$ cat src/rtl/ram_pkg.sv
// Shared definitions for the synchronous RAM: clear-sequencer state encoding.
package ram_pkg;

    localparam int unsigned STATE_W = 1;

    typedef enum logic [STATE_W-1:0] {
        ST_IDLE  = 1'b0,
        ST_CLEAR = 1'b1
    } state_t;

endpackage

$ cat src/rtl/ram_array.sv
// Storage for ram_sync: DEPTH x DATA_W registers, clocked write, combinational read.
module ram_array #(
    parameter int unsigned DATA_W = 4,
    parameter int unsigned ADDR_W = 2
) (
    input  logic              clk,
    input  logic              we,
    input  logic [ADDR_W-1:0] waddr,
    input  logic [DATA_W-1:0] wdata,
    input  logic [ADDR_W-1:0] raddr,
    output logic [DATA_W-1:0] rdata
);

    localparam int unsigned DEPTH = 2 ** ADDR_W;

    // No reset on the array; the clear sweep in ram_sync zeroes it.
    logic [DATA_W-1:0] mem [DEPTH];

    always_ff @(posedge clk) begin
        if (we) begin
            mem[waddr] <= wdata;
        end
    end

    assign rdata = mem[raddr];

endmodule

$ cat src/rtl/ram_sync.sv
// Single-port synchronous RAM with registered read, valid pulse and a hardware
// clear sweep that zeroes every word after reset and on clr.
module ram_sync #(
    parameter int unsigned DATA_W = 4,
    parameter int unsigned ADDR_W = 2
) (
    input  logic              clk,
    input  logic              reset_n,
    input  logic              req,
    input  logic              wr,
    input  logic [ADDR_W-1:0] addr,
    input  logic [DATA_W-1:0] in_data,
    input  logic              clr,
    output logic              busy,
    output logic              out_valid,
    output logic [DATA_W-1:0] out_data
);

    import ram_pkg::*;

    localparam int unsigned      DEPTH     = 2 ** ADDR_W;
    localparam logic [ADDR_W-1:0] LAST_ADDR = ADDR_W'(DEPTH - 1);

    state_t            state;
    state_t            state_nxt;
    logic [ADDR_W-1:0] cnt;
    logic [ADDR_W-1:0] cnt_nxt;
    logic              mem_we;
    logic [ADDR_W-1:0] mem_waddr;
    logic [DATA_W-1:0] mem_wdata;
    logic [DATA_W-1:0] mem_rdata;
    logic              rd_fire;

    ram_array #(
        .DATA_W(DATA_W),
        .ADDR_W(ADDR_W)
    ) u_array (
        .clk   (clk),
        .we    (mem_we),
        .waddr (mem_waddr),
        .wdata (mem_wdata),
        .raddr (addr),
        .rdata (mem_rdata)
    );

    always_ff @(posedge clk or negedge reset_n) begin
        if (!reset_n) begin
            state <= ST_CLEAR;
        end else begin
            state <= state_nxt;
        end
    end

    // The sweep owns the write port while clearing; user requests are dropped.
    always_comb begin
        state_nxt = state;
        cnt_nxt   = cnt;
        mem_we    = 1'b0;
        mem_waddr = addr;
        mem_wdata = in_data;
        rd_fire   = 1'b0;
        case (state)
            ST_CLEAR: begin
                mem_we    = 1'b1;
                mem_waddr = cnt;
                mem_wdata = '0;
                if (cnt == LAST_ADDR) begin
                    state_nxt = ST_IDLE;
                    cnt_nxt   = '0;
                end else begin
                    cnt_nxt = cnt + ADDR_W'(1);
                end
            end
            ST_IDLE: begin
                if (clr) begin
                    state_nxt = ST_CLEAR;
                    cnt_nxt   = '0;
                end else if (req) begin
                    if (wr) begin
                        mem_we = 1'b1;
                    end else begin
                        rd_fire = 1'b1;
                    end
                end
            end
            default: begin
                state_nxt = ST_CLEAR;
                cnt_nxt   = '0;
            end
        endcase
    end

    always_ff @(posedge clk or negedge reset_n) begin
        if (!reset_n) begin
            cnt       <= '0;
            out_valid <= 1'b0;
            out_data  <= '0;
        end else begin
            cnt       <= cnt_nxt;
            out_valid <= rd_fire;
            if (rd_fire) begin
                out_data <= mem_rdata;
            end
        end
    end

    assign busy = (state == ST_CLEAR);

endmodule

$ cat config.mk
export PLATFORM = asap7
export DESIGN_NAME = ram_sync
export DESIGN_NICKNAME = d
export VERILOG_FILES = /design/src/rtl/ram_pkg.sv /design/src/rtl/ram_array.sv /design/src/rtl/ram_sync.sv
export SDC_FILE = /design/constraint.sdc
export NUM_CORES = 1
export LEC_CHECK = 0
export BUFFER_PORTS_ARGS = -buffer_cell BUFx2_ASAP7_75t_R
export CAP_MARGIN = 0
export CORE_MARGIN = 1.2
export CORE_UTILIZATION = 45
export CORNER = BC
export DETAILED_ROUTE_END_ITERATION = 10
export PLACE_DENSITY = 0.69
export SLEW_MARGIN = 20
export SYNTH_ARGS = -nofsm -noshare
export SYNTH_HDL_FRONTEND = slang
export SYNTH_SLANG_ARGS = --single-unit
$ cat constraint.sdc
# times in ps, capacitances in fF
create_clock -name clk -period 130 [get_ports clk]
set_input_delay 26 -clock clk [delete_from_list [all_inputs] [get_ports clk]]
set_output_delay 26 -clock clk [all_outputs]
set_load 2 [all_outputs]
==> run_results.csv, run 1 <==
group,metric,value,unit
critical_path,cp_max_fo,3,
power,cellLeakagePower,13.7,nW
clocking,clock-sinks,24,
outcome,violations,"setup timing",
layout,num_antenna_cells,0,
placed_design,dpl_cell_area,21.1,um^2
layout,fillers,179,
routing,route.detailed.drc,0,
floorplan,dieArea,74.7,um^2
clocking,cts_tree,"built",
power,internal_power,0.866,mW
floorplan,core.rowCount,22,
critical_path,cp_slowest_cell,"DFFASRHQNx1",
grt,grt_pass1_wl,546,um
critical_path,cp.arrival,128,ps
placed_design,dp.cells,208,
grt,overflow,0,
routing,num_vias,1277,
sta,layout_min_cycle_time,154,ps
routing,drtAntennaViolNets,0,
synth,syn_area,17.5,um^2
critical_path,critPathKind,"reg2out",
layout,drive_gt1_frac,0.421,
synth,synthArstFlopShare,0.333,
sta,tightest_slew,38.2,ps
routing,wl_m3,167,um
outcome,outcome,"finished, violations left",
synth,synthFlopType,"DFFHQNx1",
critical_path,critPathRequiredTime,104,ps
flow_run,cap_violations,0,
floorplan,start_util,0.480,
floorplan,die_h,8.64,um
synth,syn-instance-count,131,
synth,synthTopCellsByArea,"DFFHQNx1 (27%), DFFASRHQNx1 (17%), NAND2x1 (9.5%)",
synth,yosysUniqueCellTypes,21,
clocking,root_buffer,"BUFx2",
clocking,insertion_delay,36,ps
layout,fin_util,0.622,
clocking,htree_levels,1,
clocking,cts_buffer_depth,2,
synth,synth_warnings,1,
placed_design,gp_congestion,0.482,
synth,synth_top_cell_by_area,"DFFHQNx1",
critical_path,cp-start-kind,"flip-flop",
power,clkPwrFrac,0.113,
grt,grt_pass1_vias,1251,
layout,seq_area,7.70,um^2
floorplan,coreArea,36.6,um^2
sta,hold_viol,0,
layout,final_cells,222,
layout,multiInputGateArea,8.54,um^2
critical_path,cpPeakStageDelay,54,ps
routing,wl_m2,134,um
routing,dr.pass1.iters,3,
synth,synth-seq-area-share,0.439,
floorplan,num_io_pins,17,
synth,syn_avg_cell_area,0.134,um^2
routing,wl_per_cell,1.49,um
routing,route.m4.wl,18,um
sta,fmax,6.49,GHz
synth,synthTopCellsByCount,"INVx1 (19), NAND2x1 (19), DFFHQNx1 (16)",
power,ir_worst_vdd,12900,uV
critical_path,endpoint_kind,"output pin",
layout,stdcell_area,22.7,um^2
placed_design,dpl.hpwl,270,um
sta,finalSetupViolCount,26,
power,power.share.sequential,0.379,
layout,area_delta_synth_final,29.7,%
sta,maxSlewViolCount,0,
power,combPwrFrac,0.508,
clocking,cts_buffers,3,
routing,wl,331,um
critical_path,crit_chain,"INVx2 -> BUFx3 -> BUFx6f",
grt,grt_usage,0.0565,
sta,clock_skew,3.01,ps
hold_path,hp-class,"in2async",
placed_design,place_ws,-16.5,ps
floorplan,die_w,8.64,um
routing,vias_per_cell,5.75,
power,power.share.switching,0.349,
placed_design,portBuffers,16,
power,p_sw,0.464,mW
grt,grt_max_degree,17,
routing,drt_iter0_markers,21,
clocking,cts.clk_slew.worst_paths,29,ps
power,total_power,1.33,mW
sta,grt_setup_unrepaired,"true",
layout,finalNetCount,190,
power,power_density,58500,nW/um^2
synth,yosys_register_bits,24,
sta,setup_slack,-24.2,ps
synth,yosysTopAreaCellShare,0.266,
sta,period_share,1.19,
sta,slew_headroom,0.881,
layer usage:
layer	global-route usage	part of all wire
M5	0.0197	0.030
M3	0.117	0.50
M6	0	0
M4	0.0114	0.054
M7	0	0
M2	0.125	0.40
through the flow:
stage                     hold WS (ps)  TNS (ps)
after floorplan                  0.208      -201
after global placement            31.0      -235
after detailed placement          30.8      -255
after CTS                         5.59      -387
after global routing              5.06      -544
final                             5.86      -399
state kept, by name, indices dropped and copies added (netlist names):
name         count
out_data         4
cnt              2
u_array.mem     16
out_valid        1
busy             1
logic make-up after synthesis:
| group | Yosys count | synth area share |
|---|---|---|
| compound gates | 32 | 0.208 |
| simple gates | 50 | 0.263 |
| buf+inv | 24 | 0.0881 |
| flops | 24 | 0.439 |
| other cells | 1 | 0.00249 |
worst max-delay path, delay by kind of cell (launching register included):
kind / cells / cell delay [ps]
DFF: 1 / 54
buffers and inverters: 3 / 37
final cells by class:
class / count / area share
flip-flops and latches: 24 / 0.338
clock buffers: 4 / 0.0173
well taps: 44 / 0.0564
repair buffers: 39 / 0.155
multi-input cells: 82 / 0.376
inverters: 21 / 0.0417
tie cells: 8 / 0.0154
worst paths after layout:
check	startpoint	to	slack, ps	cells past startpoint
max in group asynchronous	reset_n	busy$_DFF_PN1_	100	3
setup / recovery	busy$_DFF_PN1_	busy	-24	3
setup reg to reg	busy$_DFF_PN1_	u_array.mem[1][0]$_DFFE_PP_	-23	5
hold reg to reg	u_array.mem[2][2]$_DFFE_PP_	u_array.mem[2][2]$_DFFE_PP_	36	1
min in group clk	in_data[0]	u_array.mem[0][0]$_DFFE_PP_	13	4
hold / removal	reset_n	cnt[1]$_DFFE_PN0P_	6	3
power by group through the flow:
stage	registers (mW)	logic (mW)	clock network, mW
floorplan	0.509	0.417	0
global placement	0.514	0.554	0
detailed placement	0.515	0.565	0
CTS	0.504	0.657	0.151
global route	0.510	0.704	0.161
finish	0.504	0.675	0.150
cells in the final DEF (no fill, tap or decap):
cell type    synthesis  final
OR2x2                5      5
OA21x2               4      4
DFFASRHQNx1          8      8
OA211x2              9      9
BUFx6f               0      5
AND3x1               7      7
OR4x1                2      2
AND2x2               1      1
AOI21x1              8      8
INVx1               19     19
OR3x2                0      3
OR4x2                1      1
OR5x2                0      1
OR3x1               11      8
BUFx3                0     22
BUFx2                1     15
INVx2                2      2
NAND2x2              2      6
AO21x1               1      1
BUFx8                0      1
DFFHQNx1            16     16
OAI21x1             10     10
NAND2x1             19     15
OR5x1                2      1
TIEHIx1              1      8
what timing repair did:
| action | CTS | global route |
|---|---|---|
| setup buffers | 6 | 2 |
| pin swaps | 7 | 0 |
| hold buffers | 2 | 0 |
| endpoints found under the hold margin | 8 | 0 |
| setup endpoints to repair | 26 | 29 |
| gates resized for setup | 11 | 2 |
(Power assumes the default switching activity.)
==> run 2, diff against run 1 <==
CORE_UTILIZATION = 50   (was 45)
PLACE_DENSITY = 0.72   (was 0.69)
clock period = 150 ps   (was 130 ps; I/O delays follow)
==> run_results.csv, run 2 (synthesized netlist as in run 1, its figures left out) <==
group,metric,value,unit
layout,drive_gt1_frac,0.357,
floorplan,die_w,8.32,um
grt,overflow,0,
power,cellLeakagePower,12.0,nW
grt,grt_pass1_vias,1138,
critical_path,cp.arrival,180,ps
layout,seq_area,7.70,um^2
sta,layout_min_cycle_time,153,ps
power,clkPwrFrac,0.106,
placed_design,dpl_cell_area,20.5,um^2
grt,grt_usage,0.0564,
placed_design,dpl.hpwl,246,um
placed_design,portBuffers,16,
floorplan,coreArea,33.1,um^2
routing,wl_per_cell,1.43,um
grt,grt_max_degree,17,
power,ir_worst_vdd,23100,uV
critical_path,cp-start-kind,"flip-flop",
sta,clock_skew,3.83,ps
clocking,cts.clk_slew.worst_paths,29,ps
floorplan,num_io_pins,17,
routing,drt_iter0_markers,14,
layout,largest_reg_flops,16,
critical_path,reg2reg_depth,4,
routing,route.detailed.drc,0,
sta,tightest_slew,35.8,ps
routing,wl,301,um
layout,area_delta_synth_final,20.8,%
clocking,insertion_delay,37,ps
placed_design,gp_congestion,0.471,
routing,dr.pass1.iters,2,
clocking,cts_tree,"built",
critical_path,cp_max_fo,10,
layout,multiInputGateArea,8.34,um^2
layout,largest_register,"u_array.mem",
layout,stdcell_area,21.2,um^2
routing,num_vias,1205,
layout,reg.largest.list,"u_array.mem x16, out_data x4, cnt x2",
routing,drtAntennaViolNets,0,
sta,fmax,6.56,GHz
outcome,violations,"setup timing",
sta,maxSlewViolCount,0,
layout,fin_util,0.641,
clocking,root_buffer,"BUFx2",
clocking,clock-sinks,24,
layout,fillers,184,
critical_path,critPathRequiredTime,177,ps
outcome,outcome,"finished, violations left",
sta,hold_viol,0,
power,power.share.switching,0.371,
critical_path,endpoint_kind,"flip-flop",
sta,slew_headroom,0.888,
clocking,cts_buffers,3,
clocking,cts_buffer_depth,2,
floorplan,dieArea,69.3,um^2
power,combPwrFrac,0.460,
sta,grt_setup_unrepaired,"true",
flow_run,cap_violations,0,
critical_path,critPathKind,"reg2reg",
power,power_density,47400,nW/um^2
sta,setup_slack,-2.51,ps
grt,grt_pass1_wl,499,um
hold_path,hp-class,"in2async",
floorplan,start_util,0.530,
floorplan,core.rowCount,21,
layout,num_antenna_cells,0,
power,p_sw,0.372,mW
routing,vias_per_cell,5.74,
layout,most-common-layout-cells,"BUFx2 (21), INVx1 (19), NAND2x1 (18)",
power,internal_power,0.632,mW
sta,period_share,1.02,
power,power.share.sequential,0.434,
power,total_power,1.00,mW
sta,finalSetupViolCount,8,
sta,tns,-8.42,ps
clocking,htree_levels,1,
layout,finalNetCount,180,
floorplan,die_h,8.32,um
layout,final_common_cell,"BUFx2",
run 2: cell count changes in the layout (fill, tap and decap cells not counted):
cell and change:
BUFx2 +6, BUFx3 -12, BUFx6f -4, BUFx8 -1, INVx3 +1, NAND2x1 +3
NAND2x2 -3, OR3x1 +2, OR3x2 -2
run 2: power by group through the flow:
stage	combinational (mW)	clock (mW)	sequential (mW)
4_1_cts	0.464	0.108	0.435
3_5_place_dp	0.449	0	0.445
5_1_grt	0.485	0.114	0.441
3_3_place_gp	0.445	0	0.444
2_1_floorplan	0.354	0	0.440
6_report	0.462	0.106	0.436
run 2: area by class of cell:
class | instances | share of cell area
Tap cell | 42 | 0.0578
Clock inverter | 1 | 0.00344
Clock buffer | 3 | 0.0103
Sequential cell | 24 | 0.363
Multi-Input combinational cell | 82 | 0.394
Inverter | 21 | 0.0447
Tie cell | 8 | 0.0165
Timing Repair Buffer | 29 | 0.110
run 2: path summary, 6_finish.rpt:
kind	slack [ps]	endpoint	startpoint
min	4	busy$_DFF_PN1_	reset_n
min reg2reg	36	u_array.mem[0][0]$_DFFE_PP_	u_array.mem[0][0]$_DFFE_PP_
max	-3	u_array.mem[0][3]$_DFFE_PP_	busy$_DFF_PN1_
min in group clk	15	u_array.mem[3][2]$_DFFE_PP_	in_data[2]
max reg2reg	-3	u_array.mem[0][3]$_DFFE_PP_	busy$_DFF_PN1_
max in group asynchronous	113	cnt[0]$_DFFE_PN0P_	reset_n
run 2: layer usage:
metal	routed length, um	global-route usage	up-vias	part of all wire
M1	-	-	504	-
M2	126	0.136	643	0.42
M3	138	0.109	47	0.46
M4	25	0.0121	11	0.083
M5	11	0.0169	0	0.037
M6	0	0	0	0
M7	0	0	-	0
run 2: worst max-delay path, cell delays in order (launching register included):
cell	delay (ps)
DFFASRHQNx1	55
BUFx3	27
OR3x1	24
OA211x2	27
AOI21x1	9
run 2: timing repair:
action | CTS | global route
endpoints found under the setup margin | 7 | 21
endpoints found under the hold margin | 8 | 0
pin swaps | 0 | 3
gates resized for setup | 3 | 1
hold buffers | 3 | 0
setup buffers | 1 | 0
run 2: metrics by stage:
stage / hold slack (ps) / worst slack (ps) / std cells
finish: 4.10 / -2.51 / 210
global placement: 34.7 / -1.27 / 202
detailed placement: 35.0 / -6.15 / 202
floorplan: 4.21 / 1.16 / 138
CTS: 4.65 / -2.07 / 210
global route: 5.50 / -6.71 / 210
==> run 3, diff against run 2 <==
CORE_MARGIN = default   (was 1.2)
CORE_UTILIZATION = 51   (was 50)
PLACE_DENSITY = 0.76   (was 0.72)
clock period = 130 ps   (was 150 ps; I/O delays follow)
==> run_results.csv, run 3 (synthesized netlist as in run 1, its figures left out) <==
group,metric,value,unit
layout,drive_gt1_frac,0.427,
floorplan,coreArea,33.1,um^2
clocking,root_buffer,"BUFx2",
routing,wl,331,um
critical_path,crit_chain,"INVx2 -> BUFx3",
layout,largest_reg_flops,16,
critical_path,cpPeakStageDelay,58,ps
placed_design,gp_congestion,0.467,
critical_path,cp_slowest_cell,"DFFASRHQNx1",
grt,overflow,0,
sta,layout_min_cycle_time,154,ps
flow_run,cap_violations,0,
sta,clock_skew,2.73,ps
routing,route.detailed.drc,0,
sta,hold_viol,0,
layout,area_delta_synth_final,28.3,%
critical_path,critPathRequiredTime,104,ps
critical_path,path_buf_inv,2,
sta,fmax,6.51,GHz
placed_design,portBuffers,16,
routing,wl_m3,171,um
floorplan,die_w,7.86,um
sta,grt_setup_unrepaired,"true",
clocking,cts_tree,"built",
sta,slew_headroom,0.884,
sta,setup_slack,-23.5,ps
routing,drt_iter0_markers,20,
routing,vias_per_cell,5.97,
sta,maxSlewViolCount,0,
clocking,cts_buffers,3,
layout,largest_register,"u_array.mem",
grt,grt_pass1_vias,1243,
sta,finalSetupViolCount,29,
sta,tightest_slew,37.1,ps
placed_design,dpl.hpwl,259,um
layout,most-common-layout-cells,"BUFx3 (25), INVx1 (19), DFFHQNx1 (16)",
routing,drtAntennaViolNets,0,
clocking,insertion_delay,36,ps
critical_path,path_delay_family,"flip-flops",
layout,finalNetCount,190,
critical_path,critPathKind,"reg2out",
sta,hold_slack,4.72,ps
layout,final_common_cell,"BUFx3",
power,cellLeakagePower,13.4,nW
routing,wl_per_cell,1.50,um
hold_path,hp-class,"in2async",
routing,highest_layer,"M5",
sta,period_share,1.18,
critical_path,cp.arrival,128,ps
routing,wl_m2,126,um
routing,route.m4.wl,21,um
grt,grt_usage,0.0704,
routing,num_vias,1314,
grt,grt_max_degree,15,
critical_path,endpoint_kind,"output pin",
layout,fin_util,0.681,
critical_path,cp-start-kind,"flip-flop",
floorplan,dieArea,61.8,um^2
power,ir_worst_vdd,26900,uV
floorplan,start_util,0.530,
floorplan,core.rowCount,21,
floorplan,die_h,7.86,um
power,power_density,56500,nW/um^2
outcome,violations,"setup timing",
placed_design,place_ws,-22.0,ps
clocking,htree_levels,1,
clocking,cts.clk_slew.worst_paths,31,ps
floorplan,num_io_pins,17,
layout,num_antenna_cells,0,
clocking,clock-sinks,24,
critical_path,cp_max_fo,4,
placed_design,dp.cells,205,
outcome,outcome,"finished, violations left",
clocking,cts_buffer_depth,2,
layout,reg.largest.list,"u_array.mem x16, out_data x4, cnt x2",
routing,dr.pass1.iters,2,
grt,grt_pass1_wl,543,um
layout,final_cells,220,
==> run 3: cell count changes in the layout (fill, tap and decap cells not counted) <==
cell	change
NAND2x2	+5
OR4x1	-1
NAND2x1	-5
BUFx3	+15
BUFx6f	+1
OR4x2	+1
BUFx2	-6
==> run 3: final timing paths <==
path / startpoint / endpoint / slack, ps / cells after the start
worst max-delay path: busy$_DFF_PN1_ / busy / -24 / 2
worst max register to register: busy$_DFF_PN1_ / u_array.mem[1][3]$_DFFE_PP_ / -22 / 4
min in group clk: wr / out_valid$_DFF_PN0_ / 13 / 3
max in group asynchronous: reset_n / busy$_DFF_PN1_ / 101 / 3
worst min register to register: u_array.mem[0][0]$_DFFE_PP_ / u_array.mem[0][0]$_DFFE_PP_ / 36 / 1
worst min-delay path: reset_n / out_data[3]$_DFFE_PN0P_ / 5 / 3
==> run 3: routing by layer <==
metal  track usage  vias up
M1               -      524
M7               0        -
M3           0.154       47
M2           0.151      730
M4          0.0160       13
M5          0.0216        0
M6               0        0
==> run 3: worst reg2reg max path, stage by stage (launching register included) <==
cell	delay (ps)
DFFASRHQNx1	57
INVx2	14
OR5x1	44
AND3x1	20
AOI21x1	9
==> run 3: layout make-up <==
type                            count  area, um^2
Clock buffer                        3       0.219
Sequential cell                    24        7.70
Clock inverter                      1      0.0729
Fill cell                         167        10.6
Multi-Input combinational cell     82        8.65
Inverter                           21       0.948
Tie cell                            8       0.350
Tap cell                           42        1.22
Timing Repair Buffer               39        3.35
==> run 3: report_power, final <==
group | switching, mW | internal [mW] | leakage [nW]
sequential | 0.0662 | 0.439 | 3.47
combinational | 0.313 | 0.328 | 9.74
clock | 0.0884 | 0.0362 | 0.179
total | 0.468 | 0.804 | 13.4
==> run 3: stage by stage <==
stage	TNS, ps	area (um^2)	total power, mW
3_3_place_gp	-275	20.8	1.04
2_1_floorplan	-201	18.0	0.926
5_1_grt	-506	22.5	1.31
3_5_place_dp	-335	20.8	1.05
4_1_cts	-394	22.1	1.23
6_report	-419	22.5	1.27
==> run 3: what timing repair did <==
item / CTS / global route
pin swaps: 7 / 2
setup buffers: 5 / 6
resized for setup: 12 / 5
hold buffers: 2 / 0
setup endpoints to repair: 28 / 29
hold endpoints to repair: 8 / 0
